<file path="src/rtl/ram_arbiter_if.sv">
// Bus bundle between the two requesters (A = CPU, B = loader), the arbiter and the RAM.
// The slave modport is the arbiter's view; master is the requester/RAM side.
interface ram_arbiter_if #(
  parameter int DATA_WIDTH = 8,
  parameter int ADDR_WIDTH = 8
);
  logic                  req_a, req_b;
  logic                  we_a, we_b;
  logic [ADDR_WIDTH-1:0] addr_a, addr_b;
  logic [DATA_WIDTH-1:0] wdata_a, wdata_b;
  logic                  ack_a, ack_b;
  logic [DATA_WIDTH-1:0] rdata_a, rdata_b;
  logic                  ram_write;
  logic [ADDR_WIDTH-1:0] ram_address;
  logic [DATA_WIDTH-1:0] ram_data_in;
  logic [DATA_WIDTH-1:0] ram_data_out;
  logic                  busy;

  modport slave (
    input  req_a, req_b, we_a, we_b, addr_a, addr_b, wdata_a, wdata_b, ram_data_out,
    output ack_a, ack_b, rdata_a, rdata_b, ram_write, ram_address, ram_data_in, busy
  );

  modport master (
    output req_a, req_b, we_a, we_b, addr_a, addr_b, wdata_a, wdata_b, ram_data_out,
    input  ack_a, ack_b, rdata_a, rdata_b, ram_write, ram_address, ram_data_in, busy
  );
endinterface

</file>
<file path="src/rtl/ram_arbiter.sv">
// Two-requester arbiter for an asynchronous strobe-written RAM; every output is registered.
// Define RAM_ARBITER_ROUND_ROBIN_EN for round-robin arbitration, otherwise A has fixed priority.
module ram_arbiter #(
  parameter int DATA_WIDTH = 8,
  parameter int ADDR_WIDTH = 8
) (
  input logic          clk,
  input logic          rst_n,
  ram_arbiter_if.slave bus
);

  typedef enum logic [2:0] {IDLE, RD, WR_SETUP, WR_STROBE, WR_HOLD, ACK} state_t;

  state_t                r_state, w_state;
  logic                  r_gnt_b, w_gnt_b;
  logic                  r_last_b, w_last_b;
  logic                  r_ram_write, w_ram_write;
  logic [ADDR_WIDTH-1:0] r_addr, w_addr;
  logic [DATA_WIDTH-1:0] r_wdata, w_wdata;
  logic [DATA_WIDTH-1:0] r_rdata_a, w_rdata_a;
  logic [DATA_WIDTH-1:0] r_rdata_b, w_rdata_b;
  logic                  r_ack_a, w_ack_a;
  logic                  r_ack_b, w_ack_b;
  logic                  r_busy, w_busy;
  logic                  w_pick_b;

`ifdef RAM_ARBITER_ROUND_ROBIN_EN
  // On contention favour whoever was not granted last.
  assign w_pick_b = bus.req_b & (~bus.req_a | ~r_last_b);
`else
  assign w_pick_b = bus.req_b & ~bus.req_a;
`endif

  always_comb begin
    w_state     = r_state;
    w_gnt_b     = r_gnt_b;
    w_last_b    = r_last_b;
    w_addr      = r_addr;
    w_wdata     = r_wdata;
    w_rdata_a   = r_rdata_a;
    w_rdata_b   = r_rdata_b;
    w_ram_write = 1'b0;
    w_ack_a     = 1'b0;
    w_ack_b     = 1'b0;
    case (r_state)
      IDLE: begin
        if (bus.req_a | bus.req_b) begin
          w_gnt_b  = w_pick_b;
          w_last_b = w_pick_b;
          w_addr   = w_pick_b ? bus.addr_b  : bus.addr_a;
          w_wdata  = w_pick_b ? bus.wdata_b : bus.wdata_a;
          w_state  = (w_pick_b ? bus.we_b : bus.we_a) ? WR_SETUP : RD;
        end
      end
      RD: begin
        w_state = ACK;
        if (r_gnt_b) w_rdata_b = bus.ram_data_out;
        else         w_rdata_a = bus.ram_data_out;
        w_ack_a = ~r_gnt_b;
        w_ack_b = r_gnt_b;
      end
      // Strobe rises one cycle after address/data settle and falls one cycle before they may move.
      WR_SETUP: begin
        w_state     = WR_STROBE;
        w_ram_write = 1'b1;
      end
      WR_STROBE: w_state = WR_HOLD;
      WR_HOLD: begin
        w_state = ACK;
        w_ack_a = ~r_gnt_b;
        w_ack_b = r_gnt_b;
      end
      ACK:     w_state = IDLE;
      default: w_state = IDLE;
    endcase
    w_busy = (w_state != IDLE);
  end

  always_ff @(posedge clk or negedge rst_n) begin
    if (!rst_n) begin
      r_state     <= IDLE;
      r_gnt_b     <= 1'b0;
      r_last_b    <= 1'b1;
      r_ram_write <= 1'b0;
      r_addr      <= '0;
      r_wdata     <= '0;
      r_rdata_a   <= '0;
      r_rdata_b   <= '0;
      r_ack_a     <= 1'b0;
      r_ack_b     <= 1'b0;
      r_busy      <= 1'b0;
    end else begin
      r_state     <= w_state;
      r_gnt_b     <= w_gnt_b;
      r_last_b    <= w_last_b;
      r_ram_write <= w_ram_write;
      r_addr      <= w_addr;
      r_wdata     <= w_wdata;
      r_rdata_a   <= w_rdata_a;
      r_rdata_b   <= w_rdata_b;
      r_ack_a     <= w_ack_a;
      r_ack_b     <= w_ack_b;
      r_busy      <= w_busy;
    end
  end

  assign bus.ram_write   = r_ram_write;
  assign bus.ram_address = r_addr;
  assign bus.ram_data_in = r_wdata;
  assign bus.rdata_a     = r_rdata_a;
  assign bus.rdata_b     = r_rdata_b;
  assign bus.ack_a       = r_ack_a;
  assign bus.ack_b       = r_ack_b;
  assign bus.busy        = r_busy;

endmodule

</file>
<file path="src/flat_wrapper.sv">
// flat-port wrapper written by rule: the top's interface ports become plain ports
module ram_arbiter_flat 
#(
  parameter int DATA_WIDTH = 8,
  parameter int ADDR_WIDTH = 8
)
  (clk, rst_n, bus_req_a, bus_req_b, bus_we_a, bus_we_b, bus_addr_a, bus_addr_b, bus_wdata_a, bus_wdata_b, bus_ram_data_out, bus_ack_a, bus_ack_b, bus_rdata_a, bus_rdata_b, bus_ram_write, bus_ram_address, bus_ram_data_in, bus_busy);
  ram_arbiter_if #(.DATA_WIDTH(DATA_WIDTH), .ADDR_WIDTH(ADDR_WIDTH)) bus_i ();
  input logic clk;
  input logic rst_n;
  input wire logic [$bits(bus_i.req_a)-1:0] bus_req_a;
  input wire logic [$bits(bus_i.req_b)-1:0] bus_req_b;
  input wire logic [$bits(bus_i.we_a)-1:0] bus_we_a;
  input wire logic [$bits(bus_i.we_b)-1:0] bus_we_b;
  input wire logic [$bits(bus_i.addr_a)-1:0] bus_addr_a;
  input wire logic [$bits(bus_i.addr_b)-1:0] bus_addr_b;
  input wire logic [$bits(bus_i.wdata_a)-1:0] bus_wdata_a;
  input wire logic [$bits(bus_i.wdata_b)-1:0] bus_wdata_b;
  input wire logic [$bits(bus_i.ram_data_out)-1:0] bus_ram_data_out;
  output wire logic [$bits(bus_i.ack_a)-1:0] bus_ack_a;
  output wire logic [$bits(bus_i.ack_b)-1:0] bus_ack_b;
  output wire logic [$bits(bus_i.rdata_a)-1:0] bus_rdata_a;
  output wire logic [$bits(bus_i.rdata_b)-1:0] bus_rdata_b;
  output wire logic [$bits(bus_i.ram_write)-1:0] bus_ram_write;
  output wire logic [$bits(bus_i.ram_address)-1:0] bus_ram_address;
  output wire logic [$bits(bus_i.ram_data_in)-1:0] bus_ram_data_in;
  output wire logic [$bits(bus_i.busy)-1:0] bus_busy;
  assign bus_i.req_a = bus_req_a;
  assign bus_i.req_b = bus_req_b;
  assign bus_i.we_a = bus_we_a;
  assign bus_i.we_b = bus_we_b;
  assign bus_i.addr_a = bus_addr_a;
  assign bus_i.addr_b = bus_addr_b;
  assign bus_i.wdata_a = bus_wdata_a;
  assign bus_i.wdata_b = bus_wdata_b;
  assign bus_i.ram_data_out = bus_ram_data_out;
  assign bus_ack_a = bus_i.ack_a;
  assign bus_ack_b = bus_i.ack_b;
  assign bus_rdata_a = bus_i.rdata_a;
  assign bus_rdata_b = bus_i.rdata_b;
  assign bus_ram_write = bus_i.ram_write;
  assign bus_ram_address = bus_i.ram_address;
  assign bus_ram_data_in = bus_i.ram_data_in;
  assign bus_busy = bus_i.busy;
  ram_arbiter #(.DATA_WIDTH(DATA_WIDTH), .ADDR_WIDTH(ADDR_WIDTH)) u_core (.clk(clk), .rst_n(rst_n), .bus(bus_i));
endmodule
</file>
<file path="config.mk">
export PLATFORM = ihp-sg13g2
export DESIGN_NAME = ram_arbiter_flat
export DESIGN_NICKNAME = d
export VERILOG_FILES = /design/src/rtl/ram_arbiter_if.sv /design/src/rtl/ram_arbiter.sv /design/src/flat_wrapper.sv
export SDC_FILE = /design/constraint.sdc
export NUM_CORES = 1
export LEC_CHECK = 0
export ABC_CLOCK_PERIOD_IN_PS = 1100
export BUFFER_PORTS_ARGS = -buffer_cell sg13g2_buf_2
export CAP_MARGIN = 0
export CORE_MARGIN = 20
export CORE_UTILIZATION = 44
export DETAILED_ROUTE_END_ITERATION = 12
export PLACE_DENSITY = 0.77
export REMOVE_ABC_BUFFERS = 1
export SETUP_SLACK_MARGIN = 0.1
export SLEW_MARGIN = 10
export SYNTH_ARGS = -nofsm -noshare
export SYNTH_HDL_FRONTEND = slang
export SYNTH_SLANG_ARGS = --single-unit
</file>
<file path="constraint.sdc">
create_clock -name clk -period 1.1 [get_ports clk]
set_clock_uncertainty 0.05 [all_clocks]
set_input_delay 0.055 -clock clk [delete_from_list [all_inputs] [get_ports clk]]
set_output_delay 0.055 -clock clk [all_outputs]
set_load 0.05 [all_outputs]
</file>
==> metrics.md <==
| Metric | Value |
|---|---|
| Status | completed |
| Area Growth Syn to Fin | 32.8% |
| Mapped Cells | 122 |
| Fin crit period | roughly 0.97 ns |
| Row cnt | 22 |
| Final ANT Viol Nets | 0 |
| Flop pwr share | 49.3% |
| Synth unique cells | 23 |
| Final setup margin | 0.128 ns |
| Largest net degree at the start of global routing | 9 |
| Nets | 282 |
| Largest stage delay, worst path | 0.22 ns |
| Io pins | between 80 and 90 |
| Register area | between 1500 and 2000 um^2 |
| Worst slew pin tran | 0.221 ns |
| Lkg Pwr | 213 nW |
| R2r startpoint | u_core.r_state[0] |
| Vias in the first global route | 1414 |
| VDD IR max | 0.00874 V |
| Drt first pass iters | 2 |
| Crit path launch type | flop |
| Skew-Pair Late Insertion Delay | 0.22 ns |
| Metal3 Resource Use GR | 10.5% |
| Pre-CTS WS | ~0.058 ns |
| Metal4 usage | 0% |
| RSZ-0062 raised after global routing | no |
| Global-route wire length before repair | 9520 um |
| Vias | 1240 |
| Top_reg_cell synth | dfrbpq_1 |
| # fillers | 340 |
| Period utilisation layout | between 80% and 90% |
| DP Area | 3990 um^2 |
| CTS Root Buffer Type | buf_4 |
| Placeable Area | about 7100 um^2 |
| Max-slew headroom | 91.2% |
| Critical R2R Capture | u_core.bus.rdata_b[0] |
| WL final | 6400 um |
| Crit. End Element | flop |
| Fin. max-slew vios | 0 |
| Final hold vios | 0 |
| Final Setup Violations | 0 |
| DRC | 0 |
| Gp weighted congestion | 0.594 |
| Max-fanout violation count | 0 |
| Initial core utilization | 45.6% |
| CP max-delay cell | dfrbpq_2 |
| Switch share | between 30% and 40% |
| Top cell family by delay on the critical path | simple AND/OR/NAND/NOR gates |
| P per Cell Area | between 1500 and 2000 nW/um^2 |
| WP data arrival | between 1 and 1.5 ns |
| Mapped Area | 3260 um^2 |
| FMAX | 1.03 GHz |
| Diodes inserted | 0 |
| CTS tree | built |
| Num CTS Buffers | 9 |
| DR iter-0 viols | 18 |
| Clock sink count | 40 |
| Worst-path fanout max | 8 |
| Dpl hpwl | 5130 um |
| Crit path cell chain | nor2b_2, and3_1, buf_4, mux2_1 |
| Initial antenna violation count | 0 |
| Yosys warns | 1 |
| Avg Cell Area, Syn | 26.7 um^2 |
| Vias per cell | around 5.3 |
| Global route overflow | 0 |
| Combinational share of power | 41.6% |
| Die Y | 126 um |
| WHS | 0.00647 ns |
| FF-to-FF path depth | 4 |
| Clk pwr share | 9.1% |
| Max-cap viol count | 0 |
| Final std cell area, no fill | 4330 um^2 |
| Die area | 15900 um^2 |
| Top-area cell type share of the netlist area | 60.1% |
| Worst hold path type | in -> async |
| H-tree depth | 3 |
| Well Taps | 0 |
| Internal power | 0.00439 W |
| Worst Path Required | 1.15 ns |
| Metal2 global-route usage | roughly 12% |
| WL/cell | around 27 um |
| Most used routing layer | Metal2 |
| Total track usage | 5.69% |
| Die width | ~130 um |
| Share of post-route cells with drive strength above 1 | 48.3% |
| Area contributors post-synth | dfrbpq_1 60%, mux2_1 23%, mux2_2 4.3%, buf_16 2.8%, nor2_1 0.89% |
| CP Buf/Inv Count | 1 |
| Register area share after synthesis | 60.1% |
| Most frequent cell after synthesis | mux2_1 |
| R2r setup slk | 0.13 ns |
| Port bufs | ~80 |
| Psw | 0.00214 W |
| Worst-path clk slew | 0.04 ns |
| Area leader, netlist | dfrbpq_1 |
| WS Path Type | reg -> reg |
| Multi-input logic area | 1140 um^2 |
| Post-synth top cells | 41 x mux2_1, 40 x dfrbpq_1, 7 x mux2_2 |
| Synthesized flop and latch total | 40 |
| CTS Buffer Depth | 2 |
## power groups by stage
stage          registers (W)  clock network [W]  logic, W
5_1_grt              0.00328           0.000650   0.00286
3_3_place_gp         0.00324                  0   0.00265
6_report             0.00322           0.000593   0.00272
3_5_place_dp         0.00324                  0   0.00268
4_1_cts              0.00323           0.000607   0.00272
2_1_floorplan        0.00424                  0  0.000858
## layout by cell type (no fill, tap or decap), types with 3 or more instances in the layout
cell / Yosys / layout
mux2_2: 7 / 7
dfrbpq_1: 40 / 37
a21oi_1: 3 / 3
inv_1: 4 / 4
buf_2: 2 / 86
mux2_1: 41 / 41
dfrbpq_2: 0 / 3
nor2_1: 4 / 4
dlygate4sd3_1: 0 / 11
buf_4: 1 / 13
buf_1: 0 / 8
## how the worst max path moves through the flow
stage | from | to | slack (ns) | depth (start not counted)
after CTS | u_core.r_state[1] | u_core.bus.ram_data_in[5] | 0.09 | 4
after floorplan | bus_req_b | u_core.bus.ram_address[7] | -0.06 | 3
after global placement | u_core.r_state[0] | u_core.bus.rdata_b[7] | 0.08 | 4
final | u_core.r_state[0] | u_core.bus.rdata_b[0] | 0.13 | 4
after global routing | u_core.r_state[0] | u_core.bus.rdata_b[6] | 0.10 | 4
after detailed placement | u_core.r_state[0] | u_core.bus.rdata_b[6] | 0.06 | 4
## kinds of logic after synthesis
group                  Yosys count  synth area share (%)
AO/OA/AOI/OAI                    8                  2.67
AND/OR/NAND/NOR                 15                  4.51
buffers and inverters           10                  5.18
flip-flops                      40                  60.1
XOR/XNOR                         1                 0.445
multiplexers                    48                  27.1
## per-stage QoR
stage,TNS (ns),instances,power (W),utilization (%)
5_1_grt,0,234,0.00679,60.6
3_3_place_gp,0,212,0.00589,55.8
6_report,0,234,0.00653,60.6
2_1_floorplan,-0.838,116,0.00510,-
3_5_place_dp,0,212,0.00592,55.8
4_1_cts,0,232,0.00655,60.2
## state kept, by name (all words and copies together), names as in the netlist
name	flops
u_core.bus.busy	1
u_core.r_state	3
u_core.bus.rdata_b	8
u_core.bus.ack_a	1
u_core.r_gnt_b	1
u_core.bus.ram_address	8
u_core.bus.ram_data_in	8
u_core.bus.ram_write	1
u_core.bus.rdata_a	8
u_core.bus.ack_b	1
## what timing repair did
item,CTS,global route
hold buffers,11,0
setup endpoints to repair,22,21
pin swaps,0,0
gates resized for setup,2,5
setup buffers,0,2
endpoints found under the hold margin,18,0
## layout make-up
class / count / area share (%)
multi-input cells: 72 / 26.2
repair buffers: 109 / 24.9
inverters: 4 / 0.503
clock buffers: 9 / 3.02
flip-flops and latches: 40 / 45.4
## routing by layer
layer | share of wire [%] | wire length [um]
Metal2 | 47 | 2980
Metal3 | 53 | 3420
Metal4 | 0 | 0
Metal5 | 0 | 0
(Power assumes the default switching activity.)
